This run uses the ASAP7 PDK with modified .lib files. The gates' delay, capacitance and power values were changed, so the results differ from those of the original ASAP7. The other PDK files (.lef, .gds, wire RC) are unchanged.

## config.mk

```make
export PLATFORM = asap7
export DESIGN_NAME = psum_norm_unit
export DESIGN_NICKNAME = d
export VERILOG_FILES = /design/src/rtl/norm_pkg.sv /design/src/rtl/serial_divider.sv /design/src/rtl/psum_norm_unit.sv
export SDC_FILE = /design/constraint.sdc
export NUM_CORES = 1
export LEC_CHECK = 0
export ABC_AREA = 0
export BUFFER_PORTS_ARGS = -buffer_cell BUFx2_ASAP7_75t_R
export CAP_MARGIN = 15
export CORE_ASPECT_RATIO = 0.6
export CORE_MARGIN = 1
export CORE_UTILIZATION = 23
export CORNER = TC
export CTS_CLUSTER_DIAMETER = 25
export DETAILED_ROUTE_END_ITERATION = 10
export PLACE_DENSITY = 0.49
export SETUP_SLACK_MARGIN = 20.0
export SKIP_CTS_REPAIR_TIMING = 1
export SLEW_MARGIN = 20
export SYNTH_ARGS = -nofsm -noshare
export SYNTH_HDL_FRONTEND = slang
export SYNTH_SLANG_ARGS = --single-unit
export TC_NLDM_LIB_FILES = /design/modified/asap7sc7p5t_AO_RVT_TT_nldm_211120.lib /design/modified/asap7sc7p5t_INVBUF_RVT_TT_nldm_220122.lib /design/modified/asap7sc7p5t_OA_RVT_TT_nldm_211120.lib /design/modified/asap7sc7p5t_SIMPLE_RVT_TT_nldm_211120.lib /design/modified/asap7sc7p5t_SEQ_RVT_TT_nldm_220123.lib
```

## constraint.sdc

```tcl
# times in ps, capacitances in fF
create_clock -name clk -period 2040 [get_ports clk]
set_clock_uncertainty 15 [all_clocks]
set_input_delay 204 -clock clk [delete_from_list [all_inputs] [get_ports clk]]
set_output_delay 204 -clock clk [all_outputs]
set_load 1 [all_outputs]
```

## src/rtl/norm_pkg.sv

```systemverilog
// Shared constants and state encoding for the partial-sum normalization unit.
// Defaults: 20-bit partial sums, 8 entries per row, divisor = abs_sum >> 7.
package norm_pkg;

  localparam int unsigned BW_PSUM    = 20;
  localparam int unsigned COL        = 8;
  localparam int unsigned NORM_SHIFT = 7;

  // abs_sum needs 4 guard bits above one entry so a full row of magnitudes cannot overflow.
  localparam int unsigned ABS_W = BW_PSUM + 4;
  localparam int unsigned DIV_W = ABS_W - NORM_SHIFT;

  typedef enum logic [1:0] {
    StIdle = 2'd0,
    StSum  = 2'd1,
    StDiv  = 2'd2,
    StDone = 2'd3
  } norm_state_e;

endpackage

```

## src/rtl/serial_divider.sv

```systemverilog
// Unsigned restoring divider, one quotient bit per cycle.
// Ports:
//   clk, reset          rising-edge clock, synchronous active-high reset
//   start               load operands (the setup cycle); iterations follow
//   dividend, divisor   unsigned operands, sampled on start
//   done                one-cycle pulse once quotient/div_zero are valid
//   quotient            dividend / divisor (0 when the divisor is 0)
//   div_zero            the divisor of the last operation was 0
// One operation takes 1 + QuoW cycles from the start edge to the done pulse being visible.
module serial_divider
  import norm_pkg::*;
#(
  parameter int unsigned DvdW = BW_PSUM + 1,
  parameter int unsigned DivW = DIV_W,
  parameter int unsigned QuoW = BW_PSUM
) (
  input  logic            clk,
  input  logic            reset,
  input  logic            start,
  input  logic [DvdW-1:0] dividend,
  input  logic [DivW-1:0] divisor,
  output logic            done,
  output logic [QuoW-1:0] quotient,
  output logic            div_zero
);

  localparam int unsigned CntW = (QuoW > 1) ? $clog2(QuoW) : 1;
  localparam logic [CntW-1:0] LastCnt = CntW'(QuoW - 1);

  // dvd_q shifts dividend bits out of its MSB and quotient bits into its LSB.
  logic [QuoW-1:0] dvd_q, dvd_d;
  logic [DivW-1:0] rem_q, rem_d, dvs_q;
  logic [CntW-1:0] cnt_q;
  logic            run_q, done_q, dz_q;
  logic [DivW:0]   shifted;
  logic            fits;

  always_comb begin
    shifted = {rem_q, dvd_q[QuoW-1]};
    fits    = shifted >= {1'b0, dvs_q};
    rem_d   = fits ? DivW'(shifted - {1'b0, dvs_q}) : shifted[DivW-1:0];
    dvd_d   = {dvd_q[QuoW-2:0], fits};
  end

  always_ff @(posedge clk) begin
    if (reset) begin
      dvd_q  <= '0;
      rem_q  <= '0;
      dvs_q  <= '0;
      cnt_q  <= '0;
      run_q  <= 1'b0;
      done_q <= 1'b0;
      dz_q   <= 1'b0;
    end else begin
      done_q <= 1'b0;
      if (start) begin
        dvd_q <= dividend[QuoW-1:0];
        // Dividend bits above QuoW seed the remainder; they are 0 for any real entry
        // magnitude, so QuoW iterations produce the full quotient.
        rem_q <= DivW'(dividend[DvdW-1:QuoW]);
        dvs_q <= divisor;
        dz_q  <= (divisor == '0);
        cnt_q <= '0;
        run_q <= 1'b1;
      end else if (run_q) begin
        dvd_q <= dvd_d;
        rem_q <= rem_d;
        cnt_q <= cnt_q + CntW'(1);
        if (cnt_q == LastCnt) begin
          run_q  <= 1'b0;
          done_q <= 1'b1;
        end
      end
    end
  end

  assign done     = done_q;
  assign quotient = dz_q ? '0 : dvd_q;
  assign div_zero = dz_q;

endmodule

```

## src/rtl/psum_norm_unit.sv

```systemverilog
// Normalizes one row of signed partial sums: each entry is divided by
// (sum of |entry|) >> norm_shift using one shared serial divider.
// Ports:
//   clk, reset            rising-edge clock, synchronous active-high reset
//   in_valid/in_ready     row input handshake; in_data entry 0 is the MSB slice
//   out_valid/out_ready   result handshake; out_data packed like in_data
//   div_zero              divisor of the presented result was 0 (all entries 0)
//   busy                  unit is not idle
// Accept edge to out_valid: 1 + col + col*(bw_psum+1) cycles.
module psum_norm_unit
  import norm_pkg::*;
#(
  parameter int unsigned bw_psum    = BW_PSUM,
  parameter int unsigned col        = COL,
  parameter int unsigned norm_shift = NORM_SHIFT
) (
  input  logic                   clk,
  input  logic                   reset,
  input  logic                   in_valid,
  output logic                   in_ready,
  input  logic [bw_psum*col-1:0] in_data,
  output logic                   out_valid,
  input  logic                   out_ready,
  output logic [bw_psum*col-1:0] out_data,
  output logic                   div_zero,
  output logic                   busy
);

  localparam int unsigned AbsW = bw_psum + 4;
  localparam int unsigned DivW = AbsW - norm_shift;
  localparam int unsigned IdxW = (col > 1) ? $clog2(col) : 1;
  localparam logic [IdxW-1:0] LastIdx = IdxW'(col - 1);

  norm_state_e              state_q, state_d;
  logic [bw_psum*col-1:0]   data_q, data_d;
  logic [bw_psum-1:0]       entries [col];
  logic [bw_psum-1:0]       res_q [col];
  logic [bw_psum-1:0]       res_d [col];
  // Magnitudes only, so the running sum never goes negative.
  logic [AbsW-1:0]          abs_sum_q, abs_sum_d;
  logic [DivW-1:0]          divisor_q, divisor_d;
  logic [IdxW-1:0]          idx_q, idx_d;
  logic                     first_q, first_d;
  logic                     div_zero_q, div_zero_d;

  logic                     div_start, div_done, div_dz;
  logic [bw_psum:0]         div_dividend;
  logic [bw_psum-1:0]       div_quot;

  // One extra bit so the most negative entry maps to its true magnitude.
  function automatic logic [bw_psum:0] mag(input logic [bw_psum-1:0] v);
    if (v[bw_psum-1]) return ~{1'b1, v} + (bw_psum + 1)'(1);
    return {1'b0, v};
  endfunction

  for (genvar g = 0; g < col; g++) begin : g_pack
    assign entries[g]                                = data_q[(col-g)*bw_psum-1 -: bw_psum];
    assign out_data[(col-g)*bw_psum-1 -: bw_psum]    = res_q[g];
  end

  always_comb begin
    state_d    = state_q;
    data_d     = data_q;
    res_d      = res_q;
    abs_sum_d  = abs_sum_q;
    divisor_d  = divisor_q;
    idx_d      = idx_q;
    first_d    = first_q;
    div_zero_d = div_zero_q;
    div_start  = 1'b0;
    unique case (state_q)
      StIdle: begin
        if (in_valid) begin
          data_d    = in_data;
          abs_sum_d = '0;
          idx_d     = '0;
          state_d   = StSum;
        end
      end
      StSum: begin
        abs_sum_d = abs_sum_q + AbsW'(mag(entries[idx_q]));
        if (idx_q == LastIdx) begin
          idx_d     = '0;
          divisor_d = abs_sum_d[AbsW-1:norm_shift];
          first_d   = 1'b1;
          state_d   = StDiv;
        end else begin
          idx_d = idx_q + IdxW'(1);
        end
      end
      StDiv: begin
        if (first_q) begin
          div_start = 1'b1;
          first_d   = 1'b0;
        end else if (div_done) begin
          // Capture this entry and launch the next one on the same edge, keeping the
          // per-entry period at setup + bw_psum iterations.
          res_d[idx_q] = entries[idx_q][bw_psum-1] ? bw_psum'(0) - div_quot : div_quot;
          if (idx_q == LastIdx) begin
            div_zero_d = div_dz;
            state_d    = StDone;
          end else begin
            idx_d     = idx_q + IdxW'(1);
            div_start = 1'b1;
          end
        end
      end
      StDone: begin
        if (out_ready) state_d = StIdle;
      end
      default: state_d = StIdle;
    endcase
  end

  // Operand for the entry being launched, hence indexed by the next index.
  assign div_dividend = mag(entries[idx_d]);

  always_ff @(posedge clk) begin
    if (reset) begin
      state_q    <= StIdle;
      data_q     <= '0;
      res_q      <= '{default: '0};
      abs_sum_q  <= '0;
      divisor_q  <= '0;
      idx_q      <= '0;
      first_q    <= 1'b0;
      div_zero_q <= 1'b0;
    end else begin
      state_q    <= state_d;
      data_q     <= data_d;
      res_q      <= res_d;
      abs_sum_q  <= abs_sum_d;
      divisor_q  <= divisor_d;
      idx_q      <= idx_d;
      first_q    <= first_d;
      div_zero_q <= div_zero_d;
    end
  end

  serial_divider #(
    .DvdW(bw_psum + 1),
    .DivW(DivW),
    .QuoW(bw_psum)
  ) u_div (
    .clk     (clk),
    .reset   (reset),
    .start   (div_start),
    .dividend(div_dividend),
    .divisor (divisor_q),
    .done    (div_done),
    .quotient(div_quot),
    .div_zero(div_dz)
  );

  assign in_ready  = (state_q == StIdle) && !reset;
  assign out_valid = (state_q == StDone);
  assign div_zero  = div_zero_q;
  assign busy      = (state_q != StIdle);

endmodule

```

## asap7_excerpts/config.mk

```make
# From asap7/config.mk (excerpt)
# The design's config.mk overrides what is set with ?=.
export DONT_USE_CELLS          = *x1p*_ASAP7* *xp*_ASAP7*
export DONT_USE_CELLS          += SDF* ICG*
export IO_PLACER_H             ?= M4
export IO_PLACER_V             ?= M5
export MIN_ROUTING_LAYER       ?= M2
export MIN_CLK_ROUTING_LAYER   ?= M4
export MAX_ROUTING_LAYER       ?= M7
```

## asap7_excerpts/tech.lef

```lef
# From asap7/lef/asap7_tech_1x_201209.lef (excerpt)
LAYER M1
  TYPE ROUTING ;
  DIRECTION VERTICAL ;
  PITCH 0.036 ;
  WIDTH 0.018 ;
END M1
LAYER M2
  TYPE ROUTING ;
  DIRECTION HORIZONTAL ;
  WIDTH 0.018 ;
  PITCH 0.045 0.036 ;
END M2
LAYER M3
  TYPE ROUTING ;
  DIRECTION VERTICAL ;
  PITCH 0.036 ;
  WIDTH 0.018 ;
END M3
LAYER M4
  TYPE ROUTING ;
  DIRECTION HORIZONTAL ;
  PITCH 0.048 ;
  WIDTH 0.024 ;
END M4
LAYER M5
  TYPE ROUTING ;
  DIRECTION VERTICAL ;
  PITCH 0.048 ;
  WIDTH 0.024 ;
END M5
LAYER M6
  TYPE ROUTING ;
  DIRECTION HORIZONTAL ;
  PITCH 0.064 ;
  WIDTH 0.032 ;
END M6
LAYER M7
  TYPE ROUTING ;
  DIRECTION VERTICAL ;
  PITCH 0.064 ;
  WIDTH 0.032 ;
  TYPE ROUTING ;
  DIRECTION VERTICAL ;
END M7
# From asap7/lef/asap7sc7p5t_28_R_1x_220121a.lef (excerpt)
SITE asap7sc7p5t
  CLASS CORE ;
  SIZE 0.054 BY 0.270 ;
END asap7sc7p5t
```

## asap7_excerpts/setRC.tcl

```tcl
# From asap7/setRC.tcl (excerpt)
# kohm/um and fF/um, for estimates until the routed wires are extracted.
set_layer_rc -layer M2 -resistance 4.62311E-02 -capacitance 1.84542E-01
set_layer_rc -layer M3 -resistance 3.63251E-02 -capacitance 1.53955E-01
set_layer_rc -layer M4 -resistance 2.03083E-02 -capacitance 1.89434E-01
set_layer_rc -layer M5 -resistance 1.93005E-02 -capacitance 1.71593E-01
set_layer_rc -layer M6 -resistance 1.18619E-02 -capacitance 1.76146E-01
set_layer_rc -layer M7 -resistance 1.25311E-02 -capacitance 1.47030E-01
set_wire_rc -signal -resistance 3.23151E-02 -capacitance 1.73323E-01
set_wire_rc -clock -resistance 5.13971E-02 -capacitance 1.44549E-01
```

## asap7_excerpts/modified/cells.lib

```liberty
/* modified .lib (not the original values) */
/* An excerpt, not the whole library; the values are the modified ones that the flow read. It holds,
   for a selection of cell families, the type with the most total area after synthesis of run 1.
   Some cells of the worst setup path after synthesis of run 1 are included. Delay tables are given
   for some arcs of that path, cut to the rows and columns near its slews and loads. Of an arc's
   conditions, only those that set its delay on the path are kept. The other tables are samples, cut
   to their first index points. Units and nominal conditions, the same in each file, are given once.
   Other cells, attributes and tables are omitted. */
/* /design/modified/asap7sc7p5t_AO_RVT_TT_nldm_211120.lib (modified) */
library (asap7sc7p5t_AO_RVT_TT_nldm_211120) {
  delay_model : table_lookup;
  capacitive_load_unit (1,ff);
  leakage_power_unit : "1pW";
  time_unit : "1ps";
  voltage_unit : "1V";
  nom_voltage : 0.7;
  lu_table_template (delay_template_7x7_x1) {
    variable_1 : input_net_transition;
    variable_2 : total_output_net_capacitance;
  }
  cell (AO21x1_ASAP7_75t_R) {
    area : 0.08748;
    leakage_power () {
      value : 143.173;
    }
    pin (Y) {
      direction : output;
      function : "(A1 * A2) + (B)";
      max_capacitance : 46.08;
    }
    pin (A1) {
      direction : input;
      capacitance : 0.66723;
      rise_capacitance : 0.66723;
      fall_capacitance : 0.656975;
    }
    pin (A2) {
      direction : input;
      capacitance : 0.684024;
      rise_capacitance : 0.684024;
      fall_capacitance : 0.683532;
    }
    pin (B) {
      direction : input;
      capacitance : 0.684884;
      rise_capacitance : 0.677412;
      fall_capacitance : 0.684884;
    }
  }
  cell (AO221x2_ASAP7_75t_R) {
    area : 0.16038;
    pin (Y) {
      direction : output;
      function : "(A1 * A2) + (B1 * B2) + (C)";
      max_capacitance : 92.16;
      timing () {
        related_pin : "C";
        timing_sense : positive_unate;
        timing_type : combinational;
        when : "(A1 * !A2 * !B1 * !B2)";
        cell_rise (delay_template_7x7_x1) {
          index_1 ("5, 10, 20, 40");
          index_2 ("1.44, 2.88, 5.76");
          values ( \
            "31.2553, 36.6013, 45.968", \
            "33.8587, 39.2044, 48.5797", \
            "39.2013, 44.5076, 53.8791", \
            "48.7606, 54.1303, 63.5266" \
          );
        }
      }
    }
    pin (A1) {
      direction : input;
      capacitance : 0.56562;
      rise_capacitance : 0.557276;
      fall_capacitance : 0.56562;
    }
    pin (A2) {
      direction : input;
      capacitance : 0.524561;
      rise_capacitance : 0.522174;
      fall_capacitance : 0.524561;
    }
    pin (B1) {
      direction : input;
      capacitance : 0.621071;
      rise_capacitance : 0.620844;
      fall_capacitance : 0.621071;
    }
    pin (B2) {
      direction : input;
      capacitance : 0.581659;
      rise_capacitance : 0.581659;
      fall_capacitance : 0.575046;
    }
    pin (C) {
      direction : input;
      capacitance : 0.57754;
      rise_capacitance : 0.569648;
      fall_capacitance : 0.57754;
    }
  }
}
/* /design/modified/asap7sc7p5t_INVBUF_RVT_TT_nldm_220122.lib (modified) */
library (asap7sc7p5t_INVBUF_RVT_TT_nldm_211120) {
  lu_table_template (delay_template_7x7_x1) {
    variable_1 : input_net_transition;
    variable_2 : total_output_net_capacitance;
  }
  cell (BUFx2_ASAP7_75t_R) {
    area : 0.0729;
    leakage_power () {
      value : 189.632;
    }
    pin (Y) {
      direction : output;
      function : "A";
      max_capacitance : 92.16;
    }
    pin (A) {
      direction : input;
      capacitance : 0.566336;
      rise_capacitance : 0.566336;
      fall_capacitance : 0.566284;
    }
  }
  cell (BUFx3_ASAP7_75t_R) {
    area : 0.08748;
    pin (Y) {
      direction : output;
      function : "A";
      max_capacitance : 92.16;
      timing () {
        related_pin : "A";
        timing_sense : positive_unate;
        timing_type : combinational;
        cell_rise (delay_template_7x7_x1) {
          index_1 ("40, 80");
          index_2 ("5.76, 11.52");
          values ( \
            "44.938, 55.9169", \
            "54.9858, 65.9732" \
          );
        }
      }
    }
    pin (A) {
      direction : input;
      capacitance : 0.667365;
      rise_capacitance : 0.667365;
      fall_capacitance : 0.66734;
    }
  }
  cell (INVx1_ASAP7_75t_R) {
    area : 0.04374;
    leakage_power () {
      value : 50.1356;
    }
    pin (Y) {
      direction : output;
      function : "!A";
      max_capacitance : 46.08;
      timing () {
        related_pin : "A";
        timing_sense : negative_unate;
        timing_type : combinational;
        cell_rise (delay_template_7x7_x1) {
          index_1 ("5, 10");
          index_2 ("0.72, 1.44, 2.88");
          values ( \
            "7.45972, 10.6286, 16.8215", \
            "9.39531, 12.5452, 18.6979" \
          );
        }
      }
    }
    pin (A) {
      direction : input;
      capacitance : 0.60133;
      rise_capacitance : 0.60133;
      fall_capacitance : 0.601058;
    }
  }
}
/* /design/modified/asap7sc7p5t_OA_RVT_TT_nldm_211120.lib (modified) */
library (asap7sc7p5t_OA_RVT_TT_nldm_211120) {
  lu_table_template (delay_template_7x7_x1) {
    variable_1 : input_net_transition;
    variable_2 : total_output_net_capacitance;
  }
  power_lut_template (power_template_7x7_x1) {
    variable_1 : input_transition_time;
    variable_2 : total_output_net_capacitance;
  }
  cell (OA211x2_ASAP7_75t_R) {
    area : 0.11664;
    leakage_power () {
      value : 126.757;
    }
    pin (Y) {
      direction : output;
      function : "(A1 * B * C) + (A2 * B * C)";
      max_capacitance : 92.16;
      internal_power () {
        related_pin : "C";
        when : "(!A1 * A2 * B)";
        rise_power (power_template_7x7_x1) {
          index_1 ("5, 10");
          index_2 ("1.44, 2.88, 5.76");
          values ( \
            "0.228064, 0.235555, 0.245126", \
            "0.225675, 0.233335, 0.243564" \
          );
        }
      }
    }
    pin (A1) {
      direction : input;
      capacitance : 0.53202;
      rise_capacitance : 0.526604;
      fall_capacitance : 0.53202;
    }
    pin (A2) {
      direction : input;
      capacitance : 0.56343;
      rise_capacitance : 0.56315;
      fall_capacitance : 0.56343;
    }
    pin (B) {
      direction : input;
      capacitance : 0.429255;
      rise_capacitance : 0.429255;
      fall_capacitance : 0.422428;
    }
    pin (C) {
      direction : input;
      capacitance : 0.440855;
      rise_capacitance : 0.440855;
      fall_capacitance : 0.431483;
    }
  }
  cell (OA21x2_ASAP7_75t_R) {
    area : 0.10206;
    pin (Y) {
      direction : output;
      function : "(A1 * B) + (A2 * B)";
      max_capacitance : 92.16;
      timing () {
        related_pin : "A1";
        timing_sense : positive_unate;
        timing_type : combinational;
        cell_fall (delay_template_7x7_x1) {
          index_1 ("40, 80");
          index_2 ("1.44, 2.88, 5.76");
          values ( \
            "43.5224, 48.2431, 56.0582", \
            "52.7851, 57.8066, 65.8854" \
          );
        }
      }
    }
    pin (A1) {
      direction : input;
      capacitance : 0.604606;
      rise_capacitance : 0.596388;
      fall_capacitance : 0.604606;
    }
    pin (A2) {
      direction : input;
      capacitance : 0.637531;
      rise_capacitance : 0.636477;
      fall_capacitance : 0.637531;
    }
    pin (B) {
      direction : input;
      capacitance : 0.624193;
      rise_capacitance : 0.624193;
      fall_capacitance : 0.615971;
    }
  }
}
/* /design/modified/asap7sc7p5t_SIMPLE_RVT_TT_nldm_211120.lib (modified) */
library (asap7sc7p5t_SIMPLE_RVT_TT_nldm_211120) {
  lu_table_template (delay_template_7x7_x1) {
    variable_1 : input_net_transition;
    variable_2 : total_output_net_capacitance;
  }
  power_lut_template (power_template_7x7_x1) {
    variable_1 : input_transition_time;
    variable_2 : total_output_net_capacitance;
  }
  cell (AND2x2_ASAP7_75t_R) {
    area : 0.08748;
    leakage_power () {
      value : 206.705;
    }
    pin (Y) {
      direction : output;
      function : "(A * B)";
      max_capacitance : 92.16;
      timing () {
        related_pin : "B";
        timing_sense : positive_unate;
        timing_type : combinational;
        cell_rise (delay_template_7x7_x1) {
          index_1 ("40, 80");
          index_2 ("1.44, 2.88");
          values ( \
            "32.396, 36.4656", \
            "39.8771, 43.991" \
          );
        }
      }
    }
    pin (A) {
      direction : input;
      capacitance : 0.454326;
      rise_capacitance : 0.454326;
      fall_capacitance : 0.441897;
    }
    pin (B) {
      direction : input;
      capacitance : 0.494743;
      rise_capacitance : 0.494463;
      fall_capacitance : 0.494743;
    }
  }
  cell (FAx1_ASAP7_75t_R) {
    area : 0.20412;
    pin (CON) {
      direction : output;
      function : "(!A * !B) + (!A * !CI) + (!B * !CI)";
      max_capacitance : 46.08;
      timing () {
        related_pin : "B";
        timing_sense : negative_unate;
        timing_type : combinational;
        when : "(!A * CI)";
        cell_rise (delay_template_7x7_x1) {
          index_1 ("5, 10, 20");
          index_2 ("2.88, 5.76");
          values ( \
            "57.9391, 92.2374", \
            "60.1062, 94.4966", \
            "65.003, 99.5672" \
          );
        }
      }
    }
    pin (SN) {
      direction : output;
      function : "(A * B * !CI) + (A * !B * CI) + (!A * B * CI) + (!A * !B * !CI)";
      max_capacitance : 46.08;
    }
    pin (A) {
      direction : input;
      capacitance : 1.90004;
      rise_capacitance : 1.89622;
      fall_capacitance : 1.90004;
    }
    pin (B) {
      direction : input;
      capacitance : 2.07658;
      rise_capacitance : 2.07569;
      fall_capacitance : 2.07658;
    }
    pin (CI) {
      direction : input;
      capacitance : 1.55424;
      rise_capacitance : 1.55199;
      fall_capacitance : 1.55424;
    }
  }
  cell (MAJx2_ASAP7_75t_R) {
    area : 0.13122;
    leakage_power () {
      value : 285.129;
    }
    pin (Y) {
      direction : output;
      function : "(A * B) + (A * C) + (B * C)";
      max_capacitance : 92.16;
    }
    pin (A) {
      direction : input;
      capacitance : 0.621523;
      rise_capacitance : 0.621144;
      fall_capacitance : 0.621523;
    }
    pin (B) {
      direction : input;
      capacitance : 1.17282;
      rise_capacitance : 1.16352;
      fall_capacitance : 1.17282;
    }
    pin (C) {
      direction : input;
      capacitance : 0.99737;
      rise_capacitance : 0.99737;
      fall_capacitance : 0.996505;
    }
  }
  cell (NAND2x1_ASAP7_75t_R) {
    area : 0.08748;
    leakage_power () {
      value : 123.168;
    }
    pin (Y) {
      direction : output;
      function : "(!A) + (!B)";
      max_capacitance : 46.08;
      timing () {
        related_pin : "A";
        timing_sense : negative_unate;
        timing_type : combinational;
        cell_rise (delay_template_7x7_x1) {
          index_1 ("5, 10");
          index_2 ("0.72, 1.44, 2.88");
          values ( \
            "17.6411, 22.6802, 32.5088", \
            "20.5572, 25.7618, 35.5575" \
          );
        }
      }
      internal_power () {
        related_pin : "B";
        rise_power (power_template_7x7_x1) {
          index_1 ("5, 10");
          index_2 ("0.72, 1.44");
          values ( \
            "0.35095, 0.36491", \
            "0.337143, 0.348081" \
          );
        }
      }
    }
    pin (A) {
      direction : input;
      capacitance : 1.03969;
      rise_capacitance : 1.03969;
      fall_capacitance : 1.00167;
    }
    pin (B) {
      direction : input;
      capacitance : 1.03985;
      rise_capacitance : 1.03829;
      fall_capacitance : 1.03985;
    }
  }
  cell (NOR2x1_ASAP7_75t_R) {
    area : 0.08748;
    leakage_power () {
      value : 69.7534;
    }
    pin (Y) {
      direction : output;
      function : "(!A * !B)";
      max_capacitance : 46.08;
      timing () {
        related_pin : "A";
        timing_sense : negative_unate;
        timing_type : combinational;
        cell_fall (delay_template_7x7_x1) {
          index_1 ("10, 20, 40");
          index_2 ("5.76, 11.52");
          values ( \
            "41.1356, 69.3703", \
            "46.302, 74.5022", \
            "57.0547, 85.7393" \
          );
        }
      }
    }
    pin (A) {
      direction : input;
      capacitance : 0.831129;
      rise_capacitance : 0.799907;
      fall_capacitance : 0.831129;
    }
    pin (B) {
      direction : input;
      capacitance : 0.844259;
      rise_capacitance : 0.844259;
      fall_capacitance : 0.842209;
    }
  }
  cell (OR3x1_ASAP7_75t_R) {
    area : 0.08748;
    leakage_power () {
      value : 75.0777;
    }
    pin (Y) {
      direction : output;
      function : "(A) + (B) + (C)";
      max_capacitance : 46.08;
    }
    pin (A) {
      direction : input;
      capacitance : 0.65066;
      rise_capacitance : 0.65066;
      fall_capacitance : 0.648353;
    }
    pin (B) {
      direction : input;
      capacitance : 0.608368;
      rise_capacitance : 0.595917;
      fall_capacitance : 0.608368;
    }
    pin (C) {
      direction : input;
      capacitance : 0.608683;
      rise_capacitance : 0.59507;
      fall_capacitance : 0.608683;
    }
  }
  cell (OR4x1_ASAP7_75t_R) {
    area : 0.10206;
    pin (Y) {
      direction : output;
      function : "(A) + (B) + (C) + (D)";
      max_capacitance : 46.08;
      timing () {
        related_pin : "D";
        timing_sense : positive_unate;
        timing_type : combinational;
        cell_fall (delay_template_7x7_x1) {
          index_1 ("10, 20");
          index_2 ("0.72, 1.44");
          values ( \
            "43.7141, 48.4216", \
            "45.8768, 50.6086" \
          );
        }
      }
    }
    pin (A) {
      direction : input;
      capacitance : 0.655793;
      rise_capacitance : 0.655793;
      fall_capacitance : 0.651748;
    }
    pin (B) {
      direction : input;
      capacitance : 0.60704;
      rise_capacitance : 0.595181;
      fall_capacitance : 0.60704;
    }
    pin (C) {
      direction : input;
      capacitance : 0.602555;
      rise_capacitance : 0.590732;
      fall_capacitance : 0.602555;
    }
    pin (D) {
      direction : input;
      capacitance : 0.623955;
      rise_capacitance : 0.610271;
      fall_capacitance : 0.623955;
    }
  }
  cell (XNOR2x2_ASAP7_75t_R) {
    area : 0.16038;
    leakage_power () {
      value : 300.402;
    }
    pin (Y) {
      direction : output;
      function : "(A * B) + (!A * !B)";
      max_capacitance : 92.16;
      timing () {
        related_pin : "B";
        timing_sense : negative_unate;
        timing_type : combinational;
        when : "!A";
        cell_fall (delay_template_7x7_x1) {
          index_1 ("5, 10, 20");
          index_2 ("1.44, 2.88, 5.76");
          values ( \
            "31.0578, 34.3833, 39.7898", \
            "32.4079, 35.7026, 41.114", \
            "34.7968, 38.1135, 43.5177" \
          );
        }
      }
    }
    pin (A) {
      direction : input;
      capacitance : 1.22555;
      rise_capacitance : 1.22018;
      fall_capacitance : 1.22555;
    }
    pin (B) {
      direction : input;
      capacitance : 1.18484;
      rise_capacitance : 1.18484;
      fall_capacitance : 1.05307;
    }
  }
}
/* /design/modified/asap7sc7p5t_SEQ_RVT_TT_nldm_220123.lib (modified) */
library (asap7sc7p5t_SEQ_RVT_TT_nldm_220123) {
  lu_table_template (delay_template_7x7) {
    variable_1 : input_net_transition;
    variable_2 : total_output_net_capacitance;
  }
  power_lut_template (passive_power_template_7x1) {
    variable_1 : input_transition_time;
  }
  cell (DFFHQNx1_ASAP7_75t_R) {
    area : 0.2916;
    leakage_power () {
      value : 209.061;
    }
    pin (QN) {
      direction : output;
      function : "IQN";
      max_capacitance : 46.08;
      timing () {
        related_pin : "CLK";
        timing_sense : non_unate;
        timing_type : rising_edge;
        cell_rise (delay_template_7x7) {
          index_1 ("5, 10");
          index_2 ("2.88, 5.76");
          values ( \
            "82.379, 100.743", \
            "84.7704, 103.132" \
          );
        }
      }
    }
    pin (CLK) {
      direction : input;
      capacitance : 0.579178;
      rise_capacitance : 0.57885;
      fall_capacitance : 0.579178;
      internal_power () {
        when : "(!D * !QN)";
        fall_power (passive_power_template_7x1) {
          index_1 ("5, 10");
          values ( \
            "1.07308, 1.06666" \
          );
        }
      }
    }
    pin (D) {
      direction : input;
      capacitance : 0.681763;
      rise_capacitance : 0.681763;
      fall_capacitance : 0.677961;
    }
    ff (IQN,IQNN) {
      clocked_on : "CLK";
      next_state : "!D";
    }
  }
}
```

(results with the modified .lib)
; ---- The excerpt's cells in the synthesized netlist of run 1
[synth_cell_usage]
columns = lib_cell, n, area_um2
row1 = DFFHQNx1, 430, 125.388
row2 = OA211x2, 449, 52.371
row3 = NAND2x1, 409, 35.779
row4 = AO21x1, 219, 19.158
row5 = XNOR2x2, 104, 16.680
row6 = BUFx2, 210, 15.309
row7 = INVx1, 292, 12.772
row8 = AND2x2, 131, 11.460
row9 = OR3x1, 117, 10.235
row10 = OA21x2, 66, 6.736
row11 = NOR2x1, 64, 5.599
row12 = OR4x1, 35, 3.572
row13 = MAJx2, 19, 2.493
row14 = BUFx3, 12, 1.050
row15 = FAx1, 2, 0.408
row16 = AO221x2, 2, 0.321
row17 = types not in the excerpt (30), 414, 49.849
row18 = all cells, 2975, 369.180

; ---- Cell delays on the worst setup path before layout of run 1
; No wires, ideal clock.
[synth_launch]
kind = reg2reg
launch_clk_at_ps = 0.0
[synth_arcs]
columns = lib_cell, pins, edge_in_out, in_slew_ps, fanout, load_fF, arc_delay_ps, t_out_ps
row1 = DFFHQNx1, CLK -> QN, rise -> rise, 0.0, 7, 4.16, 88.1, 88.1
row2 = BUFx3, A -> Y, rise -> rise, 65.7, 10, 5.85, 51.6, 139.7
row3 = NOR2x1, A -> Y, rise -> fall, 31.5, 8, 7.50, 61.1, 200.8
row4 = AO22x1, B2 -> Y, fall -> fall, 86.9, 2, 1.63, 73.2, 274.0
row5 = NOR3x1, C -> Y, fall -> rise, 28.9, 6, 4.14, 47.4, 321.4
row6 = BUFx3, A -> Y, rise -> rise, 67.3, 10, 6.21, 52.7, 374.0
row7 = BUFx2, A -> Y, rise -> rise, 33.0, 10, 6.90, 52.0, 426.1
row8 = BUFx2, A -> Y, rise -> rise, 47.4, 10, 6.39, 55.3, 481.4
row9 = AND2x2, B -> Y, rise -> rise, 44.9, 1, 1.18, 32.6, 514.0
row10 = XNOR2x2, B -> Y, rise -> fall, 13.1, 1, 2.08, 34.6, 548.6
row11 = FAx1, B -> CON, fall -> rise, 13.1, 5, 3.30, 66.6, 615.2
row12 = AND3x1, B -> Y, rise -> rise, 121.0, 1, 1.21, 47.6, 662.8
row13 = OAI21x1, A1 -> Y, rise -> fall, 21.3, 2, 1.01, 15.8, 678.6
row14 = AND4x1, C -> Y, fall -> fall, 22.0, 2, 1.23, 25.9, 704.4
row15 = OR4x1, D -> Y, fall -> fall, 14.3, 2, 1.13, 47.3, 751.8
row16 = AO21x1, A1 -> Y, fall -> fall, 19.7, 2, 1.10, 39.1, 790.9
row17 = AO21x1, A1 -> Y, fall -> fall, 18.7, 4, 3.42, 51.5, 842.4
row18 = OA21x2, A1 -> Y, fall -> fall, 41.0, 4, 3.38, 49.8, 892.3
row19 = OAI21x1, A1 -> Y, fall -> rise, 24.8, 5, 3.62, 38.0, 930.3
row20 = AND5x1, D -> Y, rise -> rise, 54.6, 1, 0.57, 51.8, 982.1
row21 = AO221x2, C -> Y, rise -> rise, 17.8, 1, 0.68, 35.2, 1017.3
[synth_path_end]
arrival_time_ps = 1017.3
required_ps = 1995.4
path_slack_ps = 978.1

(results with the modified .lib)
==> results of run 1 <==
## final timing paths
path,end,slack [ps],depth (start not counted)
max,abs_sum_q[22],764,19
min,out_data[134],78,1
max reg2reg,abs_sum_q[22],764,19
min reg2reg,out_data[134],78,1
## cells in the final DEF (no fill, tap or decap), types with 104 or more instances in the layout
cell type / synthesis / routed
AO21x1: 219 / 219
INVx1: 292 / 290
BUFx2: 210 / 327
OA211x2: 449 / 449
AND2x2: 131 / 131
NAND2x1: 409 / 409
DFFHQNx1: 430 / 426
OR3x1: 117 / 117
AND3x1: 116 / 116
XNOR2x2: 104 / 104
## flip-flops by register name (all words and copies together), names as in the netlist, 5 cells and up
signal,cells
u_div.dvs_q,17
u_div.dvd_q,20
u_div.cnt_q,5
u_div.rem_q,17
divisor_q,17
out_data,160
data_q,160
abs_sum_q,24
## kinds of logic after synthesis
kind of cell / count (synthesis)
flip-flops: 430
adder cells (fa/ha/maj): 21
AO/OA/AOI/OAI: 904
XOR/XNOR: 116
AND/OR/NAND/NOR: 975
buffers and inverters: 529
## power groups by stage
stage	clock network (mW)	registers (mW)	logic, mW
finish	0.274	0.509	0.267
global placement	0	0.529	0.264
floorplan	0	0.522	0.239
CTS	0.277	0.509	0.265
detailed placement	0	0.529	0.264
global route	0.285	0.509	0.276
## stage by stage
| stage | hold slack [ps] | cell area [sq um] |
|---|---|---|
| after floorplan | 72.9 | 369 |
| after global placement | 77.9 | 388 |
| after detailed placement | 79.1 | 388 |
| after CTS | 79.1 | 402 |
| after global routing | 82.3 | 403 |
| final | 78.1 | 403 |
## cell type report
cell class | instances | share of cell area [%]
Clock buffer | 24 | 2.52
Clock inverter | 20 | 0.752
Inverter | 294 | 3.22
Multi-Input combinational cell | 2016 | 52.7
Sequential cell | 430 | 31.1
Tap cell | 344 | 2.49
Timing Repair Buffer | 370 | 7.22
## routing by layer
layer	part of all wire [%]	wire length [um]	global-route usage, %
M2	47	5300	19.7
M7	0	0	0
M3	41	4690	12.5
M6	0	0	0
M4	9.3	1060	2.59
M5	3.1	349	1.42
==> impl_metrics.tcl, run 1 <==
set metrics [dict create \
    status "finished clean" \
    syn_nets 3141 \
    synth.most_common_cell "OA211x2" \
    finalWorstSetupSlack_ps 764 \
    yosys-top-cells-area "DFFHQNx1 34%, OA211x2 14%, NAND2x1 9.7%" \
    synthesis.area_sq_um 369 \
    die_w_um 53.7 \
    crit_slowest_cell "DFFHQNx3" \
    drc 0 \
    cp_max_fo 49 \
    tightestPinTransition_ps 255 \
    synth-compound-area-share_pct 28.0 \
    avgViaCountPerCell 8.17 \
    swShare_pct 23.0 \
    max_slew_margin_pct 20.2 \
    synth_adder_area_share_pct 0.786 \
    dp.cells 3450 \
    min_period_ps 1276 \
    hp-start "out_data[134]" \
    multi_input_area_sq_um 212 \
    root_buffer "BUFx16f" \
    required_ps 2132 \
    path_cells "BUFx3, AND2x2, AO21x1, AO22x1, NOR3x1, BUFx3, AND2x2, XNOR2x2, FAx1, AND3x1, OAI21x1, AND4x1, OR4x1, AO21x1, AO21x1, OA21x2, OAI21x1, AND5x1, AO221x2" \
    place_congestion 0.579 \
    final_cells 3498 \
    grt_pass1_vias 23900 \
    async_flop_share_pct 0 \
    fin_util_pct 25.3 \
    dieArea_sq_um 1770 \
    p_clk_share_pct 26.1 \
    p_per_area_nw_per_um2 2600 \
    critPathLaunchType "flip-flop" \
    setup_viol 0 \
    critPathLaunch "idx_q[1]" \
    p_leak_nw 419 \
    place_ws_ps 809 \
    tns_ps 0 \
    synth_comb_area_leader "compound AO/OA/AOI/OAI gates" \
    nFillCells 7086 \
    wl_mm 11.4 \
    drtPass1Iterations 4 \
    synth_xor_area_share_pct 5.04 \
    yosys_most_used_dff "DFFHQNx1" \
    synth_commonest_cells "449 x OA211x2, 430 x DFFHQNx1, 409 x NAND2x1" \
    grt_pass1_wl_mm 16.0 \
    wire_per_inst_um 3.26 \
    cp_data_arrival_time_ps 1368 \
    endpoint_kind "flip-flop" \
    cap_violations 0 \
    vias 28600 \
    combPwrFrac_pct 25.5 \
    cts_tree "built" \
    clk_path_buf_depth 3 \
    yosys_warnings 1 \
    period_share_pct 62.5 \
    cts_num_sinks 430 \
    cellInternalPower_uw 808 \
    insertion_delay_ps 133 \
    p_total_mw 1.05 \
    hold_viol 0 \
    area_delta_synth_final_pct 9.19 \
    initial_core_util_pct 23.2 \
    row_count 114 \
    slew_viol_final 0 \
    postSynthCellCount 2975 \
    synth-simple-area-share_pct 23.7 \
    seq_area_sq_um 125 \
    postSynthAreaPerCell_sq_um 0.124 \
    hpwl_mm 8.31 \
    drtAntennaViolNets 0 \
    grt.total_usage_pct 7.37 \
    yosysSeqAreaShare_pct 34.0 \
    reg2reg_from "idx_q[1]" \
    drive_above_1_share_pct 40.7 \
    nNetsFinal 3302 \
    synth_seq_cells 430 \
    max_stage_delay_ps 169 \
    core_area_sq_um 1590 \
    rsz0062_at_grt "no" \
    numCtsBuffers 24 \
    io_buffers 327 \
    yosysTopAreaCell "DFFHQNx1" \
    crit_type "flip-flop to flip-flop" \
    drtIter0Drc 826 \
    cpMostUsedCell "AO21x1" \
    cpLargestDelayFamily "compound AO/OA/AOI/OAI gates" \
    diodes 0 \
    h-tree-depth 1 \
    cp_num_buf_inv 2 \
    fp.dieH_um 33.0 \
    synth_top_area_share_pct 34.0 \
    grt_max_degree 131 \
    ir_drop_uv 1150 \
    min_path_type "flip-flop to flip-flop" \
    clk_pin_slew_ps 27 \
    switchingPower_uw 241 \
    ys_types 46 \
    max_freq_mhz 784 \
    io_pins 328 \
    pwr-share-seq_pct 48.5 \
    overflow 0 \
]
(Power assumes the default switching activity.)
==> run 2: changes to the inputs <==
Clock period 2040 ps to 1280 ps, I/O delays scaled along.
(results with the modified .lib)
==> run 2 against run 1 <==
Effect of this change:
- clock power increased by 65%
- design area increased by 0.25%
- worst setup slack got worse by 580 ps
- core utilization increased by 0.063 points
- cell count increased by 0.31%
- wire length decreased by 0.43%
- power increased by 61%
- sequential cell count unchanged
- non-clock buffer count increased by 9
- combinational power increased by 59%
- sequential share of layout area decreased by 0.077 points
- critical endpoint unchanged
- highest routed layer unchanged
==> impl_metrics.tcl, run 2 (synthesis gave the netlist of run 1 again) <==
set metrics [dict create \
    hold_path_depth 2 \
    swShare_pct 22.8 \
    switchingPower_uw 384 \
    io_pins 328 \
    drtAntennaViolNets 0 \
    numCtsBuffers 25 \
    rsz0062_at_grt "no" \
    tightestPinTransition_ps 247 \
    insertion_delay_ps 133 \
    wire_per_inst_um 3.23 \
    ir_drop_uv 1470 \
    row_count 114 \
    io_buffers 327 \
    place_congestion 0.585 \
    final_cells 3509 \
    m4_usage_pct 2.51 \
    dieArea_sq_um 1770 \
    fp.dieH_um 33.0 \
    area_delta_synth_final_pct 9.46 \
    crit_type "flip-flop to flip-flop" \
    root_buffer "BUFx16f" \
    cap_violations 0 \
    layout_common_cells "449 x OA211x2, 426 x DFFHQNx1, 409 x NAND2x1" \
    grt_max_degree 96 \
    avgViaCountPerCell 8.17 \
    vias 28700 \
    max_slew_margin_pct 22.8 \
    die_w_um 53.7 \
    wl_mm 11.3 \
    tns_ps 0 \
    grt_pass1_wl_mm 15.9 \
    nNetsFinal 3312 \
    layout_commonest_cell "OA211x2" \
    drtPass1Iterations 4 \
    hold_viol 0 \
    status "finished clean" \
    grt_pass1_vias 24400 \
    drc 0 \
    critPathLaunchType "flip-flop" \
    endpoint_kind "flip-flop" \
    dp.cells 3460 \
    cts_num_sinks 430 \
    slew_viol_final 0 \
    h-tree-depth 1 \
    clk_pin_slew_ps 29 \
    clk_path_buf_depth 3 \
    p_per_area_nw_per_um2 4180 \
    use_m2_pct 19.6 \
    min_period_ps 1100 \
    reg2reg_depth 18 \
    combPwrFrac_pct 25.2 \
    initial_core_util_pct 23.2 \
    grtUsagem3_pct 12.5 \
    min_path_type "primary input to flip-flop" \
    hpwl_mm 8.37 \
    fin_util_pct 25.4 \
    grt.total_usage_pct 7.34 \
    cellInternalPower_mw 1.30 \
    p_clk_share_pct 26.8 \
    gr-max-usage-layer "M2" \
    max_freq_mhz 909 \
    cp_data_arrival_time_ps 1190 \
    cp_max_fo 41 \
    setup_viol 0 \
    diodes 0 \
    p_total_mw 1.69 \
    overflow 0 \
    core_area_sq_um 1590 \
    p_leak_nw 422 \
    cts_tree "built" \
    drive_above_1_share_pct 40.9 \
    required_ps 1370 \
    drtIter0Drc 855 \
    period_share_pct 85.9 \
    hold-worst-slack_ps 19.3 \
    pwr-share-seq_pct 48.0 \
]
## run 2: cell types whose count changed in the layout (fill, tap and decap cells not counted), moves of 2 or more
cell | before | now
INVx5 | 2 | 5
CKINVDCx8 | 0 | 2
INVx3 | 7 | 5
BUFx3 | 32 | 42
INVx4 | 5 | 3
CKINVDCx6p67 | 3 | 0
BUFx4 | 0 | 4
## run 2: worst max-delay path, stage by stage (launching register included)
cell and delay, ps:
DFFHQNx3 159, BUFx3 97, AND2x2 53, AO21x1 41, AOI22x1 36, AND2x2 57
AND2x2 31, XNOR2x2 35, FAx1 78, AND3x1 51, OAI21x1 17, AND4x1 27
OR4x1 51, AO21x1 45, AO21x1 59, OA21x2 55, OAI21x1 44, AND5x1 53
AO221x2 36
## run 2: final cells by class
cell class	count	area (sq um)
fill	7128	1190
clock inverter	17	2.70
sequential	430	125
tap	344	10.0
timing repair buffer	379	29.6
clock buffer	29	11.0
multi-input combinational	2016	212
inverter	294	13.0
## run 2: metal layers
layer | up-vias | share of wire, % | wire length (um)
M2 | 16000 | 46 | 5270
M3 | 1713 | 41 | 4650
M4 | 244 | 9.4 | 1070
M1 | 10700 | - | -
M7 | - | 0 | 0
M5 | 0 | 3.1 | 357
M6 | 0 | 0 | 0
## run 2: power groups by stage
stage          sequential, mW  clock (mW)  combinational (mW)
2_1_floorplan           0.832           0               0.380
3_3_place_gp            0.842           0               0.422
3_5_place_dp            0.842           0               0.421
4_1_cts                 0.810       0.458               0.422
5_1_grt                 0.811       0.471               0.439
6_report                0.810       0.453               0.425
## run 2: path summary, 6_finish.rpt
path                 startpoint            end  slack (ps)
setup / recovery       idx_q[1]  abs_sum_q[22]         180
hold / removal      in_data[81]     data_q[81]          19
setup reg to reg       idx_q[1]  abs_sum_q[22]         180
hold reg to reg   out_data[134]  out_data[134]          79
## run 2: through the flow
stage	cell area, sq um	setup WS (ps)
4_1_cts	403	196
3_3_place_gp	389	212
6_report	404	180
5_1_grt	404	158
2_1_floorplan	369	218
3_5_place_dp	389	209
==> run 3: changes to the inputs <==
Settings changed: CAP_MARGIN 15 to 20, CTS_BUF_LIST set to BUFx2_ASAP7_75t_R BUFx4_ASAP7_75t_R BUFx8_ASAP7_75t_R, CTS_CLUSTER_SIZE set to 40.
(results with the modified .lib)
==> run 3 against run 2 <==
Effect of this change:
- hold slack better by 3.4 ps
- non-clock buffer count rose by 160
- design area rose by 0.38%
- critical endpoint unchanged
- worst setup slack lost 10 ps
- clock-buffer cell count shrank 6
- register-to-register slack worse by 10 ps
- sequential share of layout area shrank 0.12 points
- power fell by 14%
==> impl_metrics.tcl, run 3 (synthesis gave the netlist of run 1 again) <==
set metrics [dict create \
    initial_core_util_pct 23.2 \
    wire_per_inst_um 3.11 \
    row_count 114 \
    vias 29000 \
    tns_ps 0 \
    setup_viol 0 \
    ir_drop_uv 1270 \
    cts_tree "built" \
    root_buffer "BUFx8" \
    cap_violations 0 \
    drive_above_1_share_pct 43.4 \
    grt.total_usage_pct 7.32 \
    die_w_um 53.7 \
    hp-start "in_data[69]" \
    fin_area_sq_um 406 \
    h-tree-depth 1 \
    tightestPinTransition_ps 247 \
    wl_m2_mm 5.34 \
    drtIter0Drc 813 \
    p_leak_nw 416 \
    r2r_slack_ps 170 \
    whs_endpoint "data_q[69]" \
    place_ws_ps 209 \
    layout_common_cells "495 x BUFx2, 449 x OA211x2, 426 x DFFHQNx1" \
    clk_path_buf_depth 3 \
    combPwrFrac_pct 30.0 \
    max_slew_margin_pct 22.7 \
    drtAntennaViolNets 0 \
    switchingPower_uw 347 \
    required_ps 1389 \
    min_period_ps 1110 \
    dp.cells 3460 \
    place_congestion 0.585 \
    finalWorstSetupSlack_ps 170 \
    max_freq_mhz 901 \
    final_cells 3647 \
    fp.dieH_um 33.0 \
    reg2reg_from "idx_q[1]" \
    grt_pass1_wl_mm 15.9 \
    place_area_sq_um 389 \
    period_share_pct 86.7 \
    cts_num_sinks 430 \
    overflow 0 \
    grt_max_degree 96 \
    p_per_area_nw_per_um2 3580 \
    drtPass1Iterations 4 \
    layout_commonest_cell "BUFx2" \
    status "finished clean" \
    critPathLaunchType "flip-flop" \
    pwr-share-seq_pct 55.7 \
    reg2reg_depth 18 \
    cp_max_fo 41 \
    crit_type "flip-flop to flip-flop" \
    io_buffers 327 \
    nNetsFinal 3461 \
    min_path_type "primary input to flip-flop" \
    p_clk_share_pct 14.3 \
    wl_mm 11.3 \
    avgViaCountPerCell 7.95 \
    area_delta_synth_final_pct 9.87 \
    swShare_pct 23.9 \
    cellInternalPower_mw 1.10 \
    hold_path_depth 3 \
    grt_pass1_vias 24200 \
    drc 0 \
    dieArea_sq_um 1770 \
    clk_pin_slew_ps 66 \
    cp_data_arrival_time_ps 1219 \
    nFillCells 7237 \
    insertion_delay_ps 146 \
    route.m4.wl_um 963 \
    diodes 0 \
    io_pins 328 \
    core_area_sq_um 1590 \
    endpoint_kind "flip-flop" \
    r2r-end "abs_sum_q[22]" \
    slew_viol_final 0 \
    numCtsBuffers 14 \
    rsz0062_at_grt "no" \
    hpwl_mm 8.37 \
    hold_viol 0 \
    p_total_mw 1.45 \
    wl_m3_mm 4.75 \
]
-- run 3: how the worst max path moves through the flow --
stage                     from         endpoint  slack (ps)  depth (start not counted)
finish                idx_q[1]    abs_sum_q[22]         170                         18
global route          idx_q[1]    abs_sum_q[22]         154                         18
CTS                 state_q[1]  u_div.dvd_q[19]         190                         14
detailed placement    idx_q[1]    divisor_q[15]         209                         18
global placement      idx_q[1]    divisor_q[15]         212                         18
floorplan             idx_q[2]    abs_sum_q[22]         218                         20
-- run 3: critical path: stages (launching register included) --
cell      delay (ps)
DFFHQNx3         171
BUFx3             95
AND2x2            55
AO21x1            41
AOI22x1           36
AND2x2            57
AND2x2            31
XNOR2x2           35
FAx1              78
AND3x1            51
OAI21x1           17
AND4x1            28
OR4x1             51
AO21x1            45
AO21x1            58
OA21x2            56
OAI21x1           44
AND5x1            54
AO221x2           36
-- run 3: cell type report --
type | count | area (sq um) | share of cell area (%)
Multi-Input combinational cell | 2016 | 212 | 52.3
Sequential cell | 430 | 125 | 30.9
Timing Repair Buffer | 539 | 41.3 | 10.2
Inverter | 294 | 13.0 | 3.20
Tap cell | 344 | 10.0 | 2.47
Clock buffer | 23 | 3.21 | 0.791
Clock inverter | 1 | 0.350 | 0.0863
-- run 3: routing by layer --
layer  vias up  track usage, %  share of wire (%)
M7           -               0                  0
M6           0               0                  0
M5           0            1.47                2.6
M4         226            2.34                8.5
M3        1575            12.5                 42
M2       16200            19.7                 47
M1       11000               -                  -
-- run 3: stage by stage --
stage	util (%)	hold WS, ps
floorplan	-	72.9
global placement	24.5	79.9
detailed placement	24.5	80.5
CTS	24.7	-16.7
global route	25.5	8.70
finish	25.5	22.7
-- run 3: power groups by stage --
| stage | logic [mW] | registers (mW) | clock network [mW] |
|---|---|---|---|
| after floorplan | 0.380 | 0.832 | 0 |
| after global placement | 0.422 | 0.842 | 0 |
| after detailed placement | 0.421 | 0.842 | 0 |
| after CTS | 0.422 | 0.809 | 0.212 |
| after global routing | 0.451 | 0.811 | 0.222 |
| final | 0.436 | 0.809 | 0.207 |
